$ cat src/rtl/gate_sensor_decoder.sv
// rtl/gate_sensor_decoder.sv - parking gate beam-pair decoder producing inc/dec/error pulses
module gate_sensor_decoder #(
  parameter int unsigned DEBOUNCE_CYCLES = 4,
  parameter int unsigned TIMEOUT_CYCLES  = 50_000_000
) (
  input  logic clk,
  input  logic reset,
  input  logic sensor_a,
  input  logic sensor_b,
  output logic inc,
  output logic dec,
  output logic error,
  output logic busy
);

  // Counter must hold DEBOUNCE_CYCLES itself: the filtered bit flips on the
  // sample after DEBOUNCE_CYCLES consecutive differing samples have been seen.
  localparam int unsigned      CNT_W     = $clog2(DEBOUNCE_CYCLES + 1);
  localparam logic [CNT_W-1:0] CNT_MAX   = CNT_W'(DEBOUNCE_CYCLES);
  localparam logic [31:0]      DWELL_MAX = 32'(TIMEOUT_CYCLES - 1);

  typedef enum logic [2:0] {
    S_IDLE,
    S_EN1,
    S_EN2,
    S_EN3,
    S_EX1,
    S_EX2,
    S_EX3,
    S_WAIT_CLEAR
  } state_t;

  // Bit 1 is beam A (street side), bit 0 is beam B (lot side).
  logic [1:0]       sync1_q, sync2_q, filt_q;
  logic [CNT_W-1:0] cnt_q [2];

  state_t      state_q, state_d;
  logic [31:0] dwell_q, dwell_d;
  logic        inc_d, dec_d, error_d;
  logic        tracking;
  logic [1:0]  p;

  assign p        = filt_q;
  assign tracking = (state_q != S_IDLE) && (state_q != S_WAIT_CLEAR);

  // Two-flop synchroniser followed by a per-beam debounce counter.
  always_ff @(posedge clk) begin
    if (reset) begin
      sync1_q  <= '0;
      sync2_q  <= '0;
      filt_q   <= '0;
      cnt_q[0] <= '0;
      cnt_q[1] <= '0;
    end else begin
      sync1_q <= {sensor_a, sensor_b};
      sync2_q <= sync1_q;
      for (int i = 0; i < 2; i++) begin
        if (sync2_q[i] == filt_q[i]) begin
          cnt_q[i] <= '0;
        end else if (cnt_q[i] == CNT_MAX) begin
          filt_q[i] <= sync2_q[i];
          cnt_q[i]  <= '0;
        end else begin
          cnt_q[i] <= cnt_q[i] + 1'b1;
        end
      end
    end
  end

  // Passage tracking: forward step, one-stage back-out, anything else is invalid.
  always_comb begin
    state_d = state_q;
    inc_d   = 1'b0;
    dec_d   = 1'b0;
    error_d = 1'b0;
    case (state_q)
      S_IDLE: begin
        case (p)
          2'b10:   state_d = S_EN1;
          2'b01:   state_d = S_EX1;
          2'b11:   begin error_d = 1'b1; state_d = S_WAIT_CLEAR; end
          default: ;
        endcase
      end
      S_EN1: begin
        case (p)
          2'b10:   ;
          2'b11:   state_d = S_EN2;
          2'b00:   state_d = S_IDLE;
          default: begin error_d = 1'b1; state_d = S_WAIT_CLEAR; end
        endcase
      end
      S_EN2: begin
        case (p)
          2'b11:   ;
          2'b01:   state_d = S_EN3;
          2'b10:   state_d = S_EN1;
          default: begin error_d = 1'b1; state_d = S_WAIT_CLEAR; end
        endcase
      end
      S_EN3: begin
        case (p)
          2'b01:   ;
          2'b00:   begin inc_d = 1'b1; state_d = S_IDLE; end
          2'b11:   state_d = S_EN2;
          default: begin error_d = 1'b1; state_d = S_WAIT_CLEAR; end
        endcase
      end
      S_EX1: begin
        case (p)
          2'b01:   ;
          2'b11:   state_d = S_EX2;
          2'b00:   state_d = S_IDLE;
          default: begin error_d = 1'b1; state_d = S_WAIT_CLEAR; end
        endcase
      end
      S_EX2: begin
        case (p)
          2'b11:   ;
          2'b10:   state_d = S_EX3;
          2'b01:   state_d = S_EX1;
          default: begin error_d = 1'b1; state_d = S_WAIT_CLEAR; end
        endcase
      end
      S_EX3: begin
        case (p)
          2'b10:   ;
          2'b00:   begin dec_d = 1'b1; state_d = S_IDLE; end
          2'b11:   state_d = S_EX2;
          default: begin error_d = 1'b1; state_d = S_WAIT_CLEAR; end
        endcase
      end
      S_WAIT_CLEAR: begin
        if (p == 2'b00) state_d = S_IDLE;
      end
      default: state_d = S_IDLE;
    endcase

    // A stalled passage times out only while it stays put; a real move wins.
    if (tracking && (state_d == state_q) && (dwell_q == DWELL_MAX)) begin
      error_d = 1'b1;
      state_d = S_WAIT_CLEAR;
    end

    if (!tracking || (state_d != state_q)) begin
      dwell_d = '0;
    end else begin
      dwell_d = dwell_q + 32'd1;
    end
  end

  // FSM state, dwell counter and registered outputs.
  always_ff @(posedge clk) begin
    if (reset) begin
      state_q <= S_IDLE;
      dwell_q <= '0;
      inc     <= 1'b0;
      dec     <= 1'b0;
      error   <= 1'b0;
      busy    <= 1'b0;
    end else begin
      state_q <= state_d;
      dwell_q <= dwell_d;
      inc     <= inc_d;
      dec     <= dec_d;
      error   <= error_d;
      busy    <= (state_d != S_IDLE);
    end
  end

endmodule

$ cat config.mk
export PLATFORM = ihp-sg13g2
export DESIGN_NAME = gate_sensor_decoder
export DESIGN_NICKNAME = d
export VERILOG_FILES = /design/src/rtl/gate_sensor_decoder.sv
export SDC_FILE = /design/constraint.sdc
export NUM_CORES = 1
export LEC_CHECK = 0
export BUFFER_PORTS_ARGS = -buffer_cell sg13g2_buf_2
export CORE_ASPECT_RATIO = 1.1
export CORE_UTILIZATION = 50
export CTS_CLUSTER_SIZE = 6
export DETAILED_ROUTE_END_ITERATION = 12
export PLACE_DENSITY = 0.79
export SYNTH_ARGS = -nofsm -noshare
export SYNTH_HDL_FRONTEND = slang
export SYNTH_SLANG_ARGS = --single-unit
$ cat constraint.sdc
create_clock -name clk -period 1.57 [get_ports clk]
set_clock_uncertainty 0.2 [all_clocks]
set_input_delay 0.0785 -clock clk [delete_from_list [all_inputs] [get_ports clk]]
set_output_delay 0.0785 -clock clk [all_outputs]
set_load 0.01 [all_outputs]
# ---- After elaboration in Yosys (flattened, before gate mapping)
# Memory sizes are Yosys's and may differ from the RTL's.
# Cells that the tools add are included.
dict set report word_totals {
  memories 1
  mem_bits_rw 6
  wordCells 109
  ff_bits 45
}
dict set report op_classes {
  add_sub_neg 3
  bitwise_logic 10
  eq_ne 18
  reduce_logical 20
  n_mux 47
}
# memory words word_bits rd rd_ports_with_merged_regs wr line_no
set mem_list {}
lappend mem_list {cnt_q 2 3 2 0 2 35} ;# logic [CNT_W-1:0] cnt_q [2];
# operator n
set op_table {}
lappend op_table {{$pmux 3 s3} 7}
lappend op_table {{$add 32x1->32 const B} 1}
lappend op_table {{$eq 32x26->1 const B} 1}
lappend op_table {{$mux 1} 30}
lappend op_table {{$mux 3} 8}
lappend op_table {{$pmux 3 s8} 1}
lappend op_table {{$eq 3x3->1 const B} 6}
lappend op_table {{$reduce_or 2->1} 6}
lappend op_table {{$reduce_or 3->1} 3}
lappend op_table {{$add 3x1->3 const B} 2}
lappend op_table {{$eq 3x2->1 const B} 2}
lappend op_table {{$or 1x1->1} 6}
lappend op_table {{$reduce_bool 3->1} 2}
lappend op_table {{$eq 2x2->1 const B} 2}
lappend op_table {{$not 1->1} 4}
lappend op_table {{$pmux 1 s4} 1}
lappend op_table {{$reduce_and 2->1} 2}
lappend op_table {{$eq 3x1->1 const B} 1}
lappend op_table {{$eq 3x3->1} 1}
lappend op_table {{$logic_and 1x1->1} 3}
lappend op_table {{$logic_not 3->1} 1}
lappend op_table {{$ne 3x3->1} 1}
lappend op_table {{$ne 3x3->1 const B} 1}
lappend op_table {{$eq 1x1->1} 2}
lappend op_table {{4 further kinds} 4}

# ---- Logic depth before layout (Yosys ltp)
# Gate-level depths: netlist (run 1).
dict set report logic_depth {
  ltp_word 10
  ltp_mapped 8
  depth_no_buf 5
}

# ---- Worst setup path after synthesis (run 1)
# Ideal clock, no wire load.
dict set report synth_path {
  path_kind {register to register}
  from {register dwell_q[0]}
  to {register dwell_q[29]}
  stages_incl_launch_ff 8
  synth_period_minus_slack_ns 1.432
  arrival_time_ns 1.112
  path_slack_ns 0.138
  path_buffers 2
  setup_time_ns 0.119
  cell_sequence {dfrbpq_1 > nand4_1 > nor3_2 > and4_1 > or3_2 > buf_8 > buf_8 > nor2_1}
}
dict set report synth_between {
  elab_chain_len 6
  word_cells_on_any_way 7
  cone_classes {add/sub: 1; eq/ne: 2; mux: 1; reduce/logical: 3}
}
# element line_no
set synth_lines {}
lappend synth_lines {{start, declared} 38} ;# logic [31:0] dwell_q, dwell_d;
lappend synth_lines {{start signal, assigned} 163} ;# dwell_q <= dwell_d;
lappend synth_lines {{branches (longest 6 deep; another with $add 32x1->32)} -}
# Several ways; the timed one is not identified.
# A chain may end at the register's enable or synchronous reset.

# ---- Worst setup path in the final report (run 1)
dict set report layout_path {
  from {register dwell_q[8]}
  to {register dwell_q[30]}
}
# Same word-level chain as after synthesis.

==> impl_metrics.csv, run 1 <==
group,metric,value,unit
drt,firstDrtPassIters,4,
critical_path,critPathRequiredTime,1.49,ns
timing,finalCritPeriodShare,95.7,%
floorplan,core_area,9550,um^2
layout,syn2layout_area_growth,14.6,%
synthesis,synthCells,284,
clocking,tritoncts,"built",
synthesis,synth_ff_type,"dfrbpq_1",
synthesis,synth.area.top_cells,"dfrbpq_1, xnor2_1, nor2_1",
clocking,cts_sinks,51,
floorplan,start_util,51.1,%
critical_path,reg2reg_slack,0.07,ns
global_route,gr-total-overflow,0,
placement,dp_cells,346,
drt,wl_per_cell,17.8,um
synthesis,synth_largest_type_area_fraction,51.2,%
global_route,grt_pass1_vias,2025,
drt,drc,0,
global_route,grt_usage,5.37,%
drt,drt-initial-drc-count,139,
layout,drive_gt1_share,8.40,%
synthesis,yosys_warnings,1,
critical_path,startpoint_type,"flip-flop",
synthesis,ys_ff_latch,51,
placement,gp_congestion,0.436,
clocking,ctsLongestPathBuffers,2,
synthesis,synth_common_cells,"dfrbpq_1, nor2_1, xnor2_1",
synthesis,avgSynthCellArea,17.2,um^2
placement,io_buffer_count,7,
critical_path,r2r-start,"dwell_q[8]$_SDFF_PP0_",
timing,maxSlewViolCount,0,
drt,drt-total-wl,6590,um
min_path,hp-start,"sync1_q[1]$_SDFF_PP0_",
timing,fmax,665,MHz
layout,final_nets,370,
timing,hold_ws,0.0647,ns
flow_run,drv_cap,0,
critical_path,path_cells,"and4_1 -> nand4_1 -> buf_1 -> nor3_1 -> xnor2_1 -> nor2_1",
layout,layout.cells.non_filler,369,
floorplan,tapCellCount,0,
critical_path,path_delay_family,"simple AND/OR/NAND/NOR gates",
critical_path,slowest_delay,0.29,ns
synthesis,ys_types,32,
timing,hold_violations,0,
run_status,status,"finished, final reports clean",
critical_path,critPathSlowestCell,"nand4_1",
power,powerDensity,409,nW/um^2
timing,layout_min_cycle_time,1.50,ns
power,p_leak,267,nW
drt,via_per_inst,5.57,
layout,antenna_cells,0,
critical_path,path_max_fanout,6,
timing,drv_fanout,0,
synthesis,synth_area,4880,um^2
critical_path,arrival,1.42,ns
floorplan,die_area,17900,um^2
clocking,h-tree-depth,3,
power,vdd_drop_max,3260,uV
clocking,clkSlewWorstSetupHoldPaths,0.05,ns
clocking,cts_made_buffers,9,
critical_path,critical_path_class,"flip-flop to flip-flop",
global_route,grt_start_max_net_pins,9,
global_route,grt_pass1_wl,11100,um
floorplan,num_rows,27,
min_path,hold_end,"sync2_q[1]$_SDFF_PP0_",
layout,fin_util,58.6,%
drt,ant_nets,0,
synthesis,synth_top_area_cell,"dfrbpq_1",
timing,setup_viol,0,
critical_path,path_buf_inv,1,
timing,slew_headroom,88.2,%
critical_path,r2r-end,"dwell_q[30]$_SDFF_PP0_",
clocking,cts_root_buffer,"buf_4",
placement,dpl.hpwl,4880,um
floorplan,die_w,129,um
timing,worst_pin_slew,0.295,ns
critical_path,ff2ff_path_depth,6,
min_path,hold_path_class,"flip-flop to flip-flop",
global_route,grt_antenna_before_repair,0,
critical_path,end_kind,"flip-flop",
synthesis,synth_seq_area_share,51.2,%
synthesis,synth.most_common_cell,"dfrbpq_1",
drt,num_vias,2054,
floorplan,ios,8,
floorplan,die_h,139,um
clocking,clkLatencyLatePin,0.24,ns
min_path,hold_depth,1,
[cell type report]
type	count	area [um^2]
Clock buffer	9	131
Clock inverter	5	27.2
Fill cell	507	3960
Inverter	10	54.4
Multi-Input combinational cell	210	2200
Sequential cell	51	2500
Tie cell	51	370
Timing Repair Buffer	33	314
[report_power, final]
| group | switching, W | internal, W |
|---|---|---|
| sequential | 0.00000212 | 0.00176 |
| combinational | 0.0000216 | 0.0000150 |
| clock | 0.000270 | 0.000221 |
| total | 0.000294 | 0.00199 |
[layer usage]
metal	routed length [um]	global-route usage (%)
Metal3	2550	7.84
Metal2	3850	14.2
Metal4	192	0
Metal5	0	0
[sequential cells by signal, indices dropped and copies added, names as in the netlist]
name     count
busy         1
cnt_q        6
dec          1
dwell_q     32
error        1
filt_q       2
inc          1
state_q      3
sync1_q      2
sync2_q      2
[cell families (layout without fill, tap and decap cells)]
family | after synthesis | count (layout) | share of synthesized area (%)
multiplexers | 3 | 3 | 1.11
AND/OR/NAND/NOR | 144 | 144 | 27.2
XOR/XNOR | 36 | 36 | 10.7
flip-flops | 51 | 51 | 51.2
buffers and inverters | 22 | 57 | 4.27
other | 1 | 51 | 0.149
AO/OA/AOI/OAI | 27 | 27 | 5.42
[repair_timing]
| action | 4_1_cts | 5_1_grt |
|---|---|---|
| gates resized for setup | 0 | 4 |
| hold buffers | 5 | 0 |
| hold endpoints to repair | 16 | 0 |
| setup buffers | 0 | 4 |
| setup endpoints to repair | 0 | 20 |
[through the flow]
stage | TNS (ns) | worst slack, ns | power [W] | area (um^2)
3_5_place_dp | 0 | 0.0784 | 0.00181 | 5290
5_1_grt | -0.137 | -0.0378 | 0.00236 | 5600
4_1_cts | 0 | 0.0532 | 0.00231 | 5520
2_1_floorplan | 0 | 0.138 | 0.00180 | 5250
3_3_place_gp | 0 | 0.103 | 0.00181 | 5290
6_report | 0 | 0.0673 | 0.00229 | 5600
[worst max-delay path by stage]
stage                          start                     end  slack, ns  cells after the start
2_1_floorplan  dwell_q[0]$_SDFF_PP0_  dwell_q[29]$_SDFF_PP0_       0.14                      7
4_1_cts        dwell_q[0]$_SDFF_PP0_   state_q[0]$_SDFF_PP0_       0.05                      6
3_3_place_gp   dwell_q[0]$_SDFF_PP0_        error$_SDFF_PP0_       0.10                      6
6_report       dwell_q[8]$_SDFF_PP0_  dwell_q[30]$_SDFF_PP0_       0.07                      6
3_5_place_dp   dwell_q[0]$_SDFF_PP0_   state_q[0]$_SDFF_PP0_       0.08                      6
5_1_grt        dwell_q[7]$_SDFF_PP0_  dwell_q[30]$_SDFF_PP0_      -0.04                      6
[cell usage in the layout (no fill, tap or decap), drive strengths merged, types with 4 or more instances in the layout]
| cell type | instances |
|---|---|
| and2 | 5 |
| and4 | 6 |
| nand2b | 4 |
| xor2 | 17 |
| xnor2 | 19 |
| nand4 | 10 |
| inv | 15 |
| nor4 | 7 |
| nor3 | 15 |
| dlygate4sd3 | 5 |
| dfrbpq | 51 |
| o21ai | 10 |
| nor2b | 16 |
| nand3 | 14 |
| nand2 | 16 |
| buf | 37 |
| nor2 | 39 |
| tiehi | 51 |
| and3 | 4 |
| a21oi | 12 |
Note: power is estimated with default switching activity, not from simulation.
==> run 2: changes to the inputs <==
Settings changed: CTS_CLUSTER_DIAMETER set to 80, MAX_ROUTING_LAYER set to Metal4.
==> run 2 against run 1 <==
Combinational power about the same. Cell count is the same. Critical path depth unchanged. Non-clock buffer count is the same.
==> impl_metrics.csv, run 2 (synthesized netlist as in run 1, its figures left out) <==
group,metric,value,unit
run_status,status,"finished, final reports clean",
timing,slew_headroom,88.8,%
layout,largest_reg_flops,32,
critical_path,slowest_delay,0.32,ns
clocking,clkSlewWorstSetupHoldPaths,0.05,ns
timing,finalCritPeriodShare,95.0,%
flow_run,drv_cap,0,
timing,worst_pin_slew,0.281,ns
layout,final_nets,370,
critical_path,path_max_fanout,8,
critical_path,end_kind,"flip-flop",
placement,dp_cells,346,
critical_path,startpoint_type,"flip-flop",
critical_path,critPathRequiredTime,1.49,ns
drt,drt-initial-drc-count,117,
min_path,hold_end,"sync2_q[0]$_SDFF_PP0_",
global_route,grt_pass1_vias,2039,
floorplan,ios,8,
critical_path,r2r-start,"dwell_q[4]$_SDFF_PP0_",
drt,drt-total-wl,6530,um
layout,final_cell_mix,"dfrbpq_1, tiehi, nor2_1",
layout,layout.cells.non_filler,369,
clocking,clkLatencyLatePin,0.24,ns
critical_path,ff2ff_path_depth,6,
global_route,grt_antenna_before_repair,0,
min_path,hold_depth,1,
critical_path,crit_start,"dwell_q[4]$_SDFF_PP0_",
drt,num_vias,2021,
layout,fill_cells,509,
global_route,gr-total-overflow,0,
min_path,hp-start,"sync1_q[0]$_SDFF_PP0_",
drt,drc,0,
critical_path,reg2reg_slack,0.08,ns
layout,top_regs,"dwell_q (32), cnt_q (6), state_q (3)",
placement,io_buffer_count,7,
drt,via_per_inst,5.48,
timing,setup_viol,0,
clocking,cts_made_buffers,9,
drt,dr_wl_metal4,218,um
timing,layout_min_cycle_time,1.49,ns
power,powerDensity,410,nW/um^2
timing,rsz0062_at_grt,"true",
layout,antenna_cells,0,
critical_path,path_cells,"nand3_1 -> or4_1 -> buf_1 -> nor4_1 -> xnor2_1 -> nor2_2",
power,p_leak,268,nW
layout,regMostFlops,"dwell_q",
timing,hold_violations,0,
layout,drive_gt1_share,7.86,%
placement,gp_congestion,0.533,
floorplan,die_h,139,um
global_route,grt_start_max_net_pins,9,
floorplan,core_area,9550,um^2
critical_path,critical_path_class,"flip-flop to flip-flop",
clocking,cts_sinks,51,
clocking,cts_root_buffer,"buf_4",
timing,drv_fanout,0,
floorplan,die_w,129,um
floorplan,tapCellCount,0,
drt,dr_wl_metal3,2500,um
clocking,h-tree-depth,3,
critical_path,r2r-end,"dwell_q[25]$_SDFF_PP0_",
min_path,hold_path_class,"flip-flop to flip-flop",
global_route,grt_pass1_wl,11100,um
critical_path,arrival,1.41,ns
critical_path,critPathSlowestCell,"or4_1",
drt,wl_per_cell,17.7,um
layout,multiInputGateArea,2180,um^2
clocking,tritoncts,"built",
drt,firstDrtPassIters,4,
clocking,ctsLongestPathBuffers,2,
drt,ant_nets,0,
timing,fmax,670,MHz
layout,seq_area,2500,um^2
floorplan,die_area,17900,um^2
power,power.total,0.00229,W
drt,metal2_length,3810,um
global_route,grt_usage,7.44,%
layout,syn2layout_area_growth,14.2,%
placement,dpl.hpwl,4880,um
floorplan,num_rows,27,
power,vdd_drop_max,3270,uV
layout,fin_util,58.3,%
floorplan,start_util,51.1,%
timing,maxSlewViolCount,0,
-- run 2: cell count changes in the layout (fill, tap and decap cells not counted) --
cell | previous run | this run
nor4_1 | 4 | 6
nor4_2 | 3 | 1
-- run 2: critical path, delay by kind of cell, from the launching register on --
family | cells | cell delay, ns
AND/OR/NAND/NOR | 4 | 0.71
flip-flops | 1 | 0.22
XOR/XNOR | 1 | 0.14
buffers and inverters | 1 | 0.11
-- run 2: area by class of cell --
type	instances	area share [%]
inverter	10	0.977
clock buffer	9	2.34
sequential	51	44.8
timing repair buffer	33	5.63
multi-input combinational	210	39.1
clock inverter	5	0.488
tie	51	6.64
-- run 2: metrics by stage --
stage	setup slack [ns]	cell area (um^2)	hold WS, ns	TNS (ns)
global route	-0.0121	5570	0.0751	-0.0508
CTS	0.0532	5520	0.0680	0
detailed placement	0.0784	5290	0.0357	0
finish	0.0781	5570	0.0659	0
floorplan	0.138	5250	-0.0688	0
global placement	0.103	5290	0.0333	0
-- run 2: worst max-delay path by stage --
stage / cells past startpoint / slack [ns] / to
global route: 6 / -0.01 / dwell_q[25]$_SDFF_PP0_
global placement: 6 / 0.10 / error$_SDFF_PP0_
detailed placement: 6 / 0.08 / state_q[0]$_SDFF_PP0_
finish: 6 / 0.08 / dwell_q[25]$_SDFF_PP0_
CTS: 6 / 0.05 / state_q[0]$_SDFF_PP0_
floorplan: 7 / 0.14 / dwell_q[29]$_SDFF_PP0_
-- run 2: repair_timing --
action                                  in CTS  in global routing
gates resized for setup                      0                  2
hold buffers                                 5                  0
endpoints found under the hold margin       16                  0
endpoints found under the setup margin       0                 14
setup buffers                                0                  4
-- run 2: layer usage --
| metal | part of all wire (%) | global-route usage [%] |
|---|---|---|
| Metal5 | 0 | - |
| Metal4 | 3.3 | 0 |
| Metal2 | 58 | 14.2 |
| Metal3 | 38 | 7.96 |
-- run 2: power breakdown --
group | total [W] | switching, W | internal, W
Combinational | 0.0000365 | 0.0000215 | 0.0000150
Clock | 0.000491 | 0.000270 | 0.000221
Sequential | 0.00176 | 0.00000214 | 0.00176
Total | 0.00229 | 0.000293 | 0.00199
==> run 3: changes to the inputs <==
Settings changed: ABC_AREA set to 0, PLACE_DENSITY 0.79 to 0.72.
==> run 3 against run 2 <==
Final area about the same. Wire length decreased by 0.26%. Non-clock buffer count increased by 4. Sequential power about the same. Total power increased by 0.47%. Clock-buffer cell count unchanged. Critical path depth unchanged. Die area unchanged. Critical path type unchanged. Critical endpoint unchanged. Largest cell class unchanged.
==> impl_metrics.csv, run 3 (synthesized netlist as in run 1, its figures left out) <==
group,metric,value,unit
run_status,status,"finished, final reports clean",
drt,num_vias,1961,
layout,syn2layout_area_growth,14.2,%
clocking,clkLatencyLatePin,0.23,ns
layout,antenna_cells,0,
layout,top_regs,"dwell_q (32), cnt_q (6), state_q (3)",
global_route,grt_usage,7.53,%
timing,setup_viol,0,
layout,multiInputGateArea,2170,um^2
critical_path,startpoint_type,"flip-flop",
critical_path,arrival,1.42,ns
min_path,hp-start,"sync1_q[1]$_SDFF_PP0_",
critical_path,path_max_fanout,6,
drt,drt-total-wl,6510,um
clocking,cts_root_buffer,"buf_4",
critical_path,ff2ff_path_depth,6,
drt,firstDrtPassIters,4,
floorplan,num_rows,27,
layout,fill_cells,497,
power,p_leak,269,nW
global_route,grt_pass1_vias,2020,
placement,dpl.hpwl,4940,um
placement,place_ws,0.0989,ns
timing,tns,0,ns
layout,largest_reg_flops,32,
timing,finalCritPeriodShare,95.1,%
power,powerDensity,412,nW/um^2
timing,rsz0062_at_grt,"true",
global_route,gr-total-overflow,0,
critical_path,critical_path_class,"flip-flop to flip-flop",
power,vdd_drop_max,2640,uV
min_path,hold_path_class,"flip-flop to flip-flop",
power,power.total,0.00230,W
floorplan,start_util,51.1,%
floorplan,die_area,17900,um^2
global_route,grt_start_max_net_pins,9,
global_route,grt_pass1_wl,11300,um
placement,io_buffer_count,7,
timing,hold_violations,0,
layout,final_cell_mix,"dfrbpq_1, tiehi, nor2_1",
drt,drt-initial-drc-count,85,
clocking,h-tree-depth,3,
clocking,cts_made_buffers,9,
timing,worst_pin_slew,0.278,ns
placement,gp_congestion,0.533,
critical_path,r2r-start,"dwell_q[14]$_SDFF_PP0_",
critical_path,critPathRequiredTime,1.49,ns
floorplan,core_area,9550,um^2
drt,ant_nets,0,
layout,drive_gt1_share,6.70,%
clocking,ctsLongestPathBuffers,2,
layout,regMostFlops,"dwell_q",
timing,fin_ws,0.0777,ns
floorplan,ios,8,
timing,hold_ws,0.0657,ns
floorplan,die_w,129,um
drt,drc,0,
clocking,tritoncts,"built",
global_route,grt_antenna_before_repair,0,
critical_path,crit_start,"dwell_q[14]$_SDFF_PP0_",
timing,maxSlewViolCount,0,
clocking,cts_sinks,51,
floorplan,die_h,139,um
floorplan,tapCellCount,0,
layout,final_nets,374,
timing,drv_fanout,0,
timing,slew_headroom,88.9,%
timing,fmax,670,MHz
critical_path,end_kind,"flip-flop",
clocking,clkSlewWorstSetupHoldPaths,0.05,ns
layout,seq_area,2500,um^2
drt,wl_per_cell,17.5,um
min_path,hold_depth,1,
drt,via_per_inst,5.26,
layout,fin_area,5580,um^2
flow_run,drv_cap,0,
placement,place_area,5330,um^2
timing,layout_min_cycle_time,1.49,ns
run 3: cell types whose count changed in the layout (fill, tap and decap cells not counted), sizes merged:
cell,before,now
dlygate4sd3,5,4
buf,37,42
run 3: path summary, 6_finish.rpt:
| kind | slack (ns) | endpoint |
|---|---|---|
| max reg2reg | 0.08 | dwell_q[25]$_SDFF_PP0_ |
| min | 0.07 | sync2_q[1]$_SDFF_PP0_ |
| max | 0.08 | dwell_q[25]$_SDFF_PP0_ |
| min reg2reg | 0.07 | sync2_q[1]$_SDFF_PP0_ |
run 3: report_power, final:
group	total (W)	internal (W)	switching, W
registers	0.00176	0.00176	0.00000224
clock network	0.000504	0.000221	0.000282
logic	0.0000350	0.0000134	0.0000216
total	0.00230	0.00199	0.000306
run 3: layer usage:
metal / GRT usage (%) / up-vias / routed length [um]
Metal5: - / - / 0
Metal4: 0 / 0 / 144
Metal3: 7.73 / 30 / 2580
Metal2: 14.8 / 796 / 3790
Metal1: - / 1135 / -
run 3: layout make-up:
cell class              count  area share, %
clock buffers               9           2.34
clock inverters             5          0.488
inverters                  10          0.976
multi-input cells         210           38.9
flip-flops and latches     51           44.8
tie cells                  51           6.64
repair buffers             37           5.89
run 3: per-stage QoR:
step | cells | utilization [%]
after floorplan | 334 | -
after CTS | 370 | 58.1
after detailed placement | 352 | 55.8
after global routing | 373 | 58.4
final | 373 | 58.4
after global placement | 352 | 55.8
run 3: worst max-delay path, stage by stage (launching register included):
cell and delay, ns:
dfrbpq_1 0.22, nand4_1 0.19, or4_1 0.33, buf_1 0.12, nor4_1 0.14, xnor2_1 0.14, nor2_2 0.04
run 3: what timing repair did:
item                                   in CTS  in global routing
endpoints found under the hold margin       6                  0
setup endpoints to repair                   0                  4
resized for setup                           0                  1
setup buffers                               0                  3
hold buffers                                4                  0
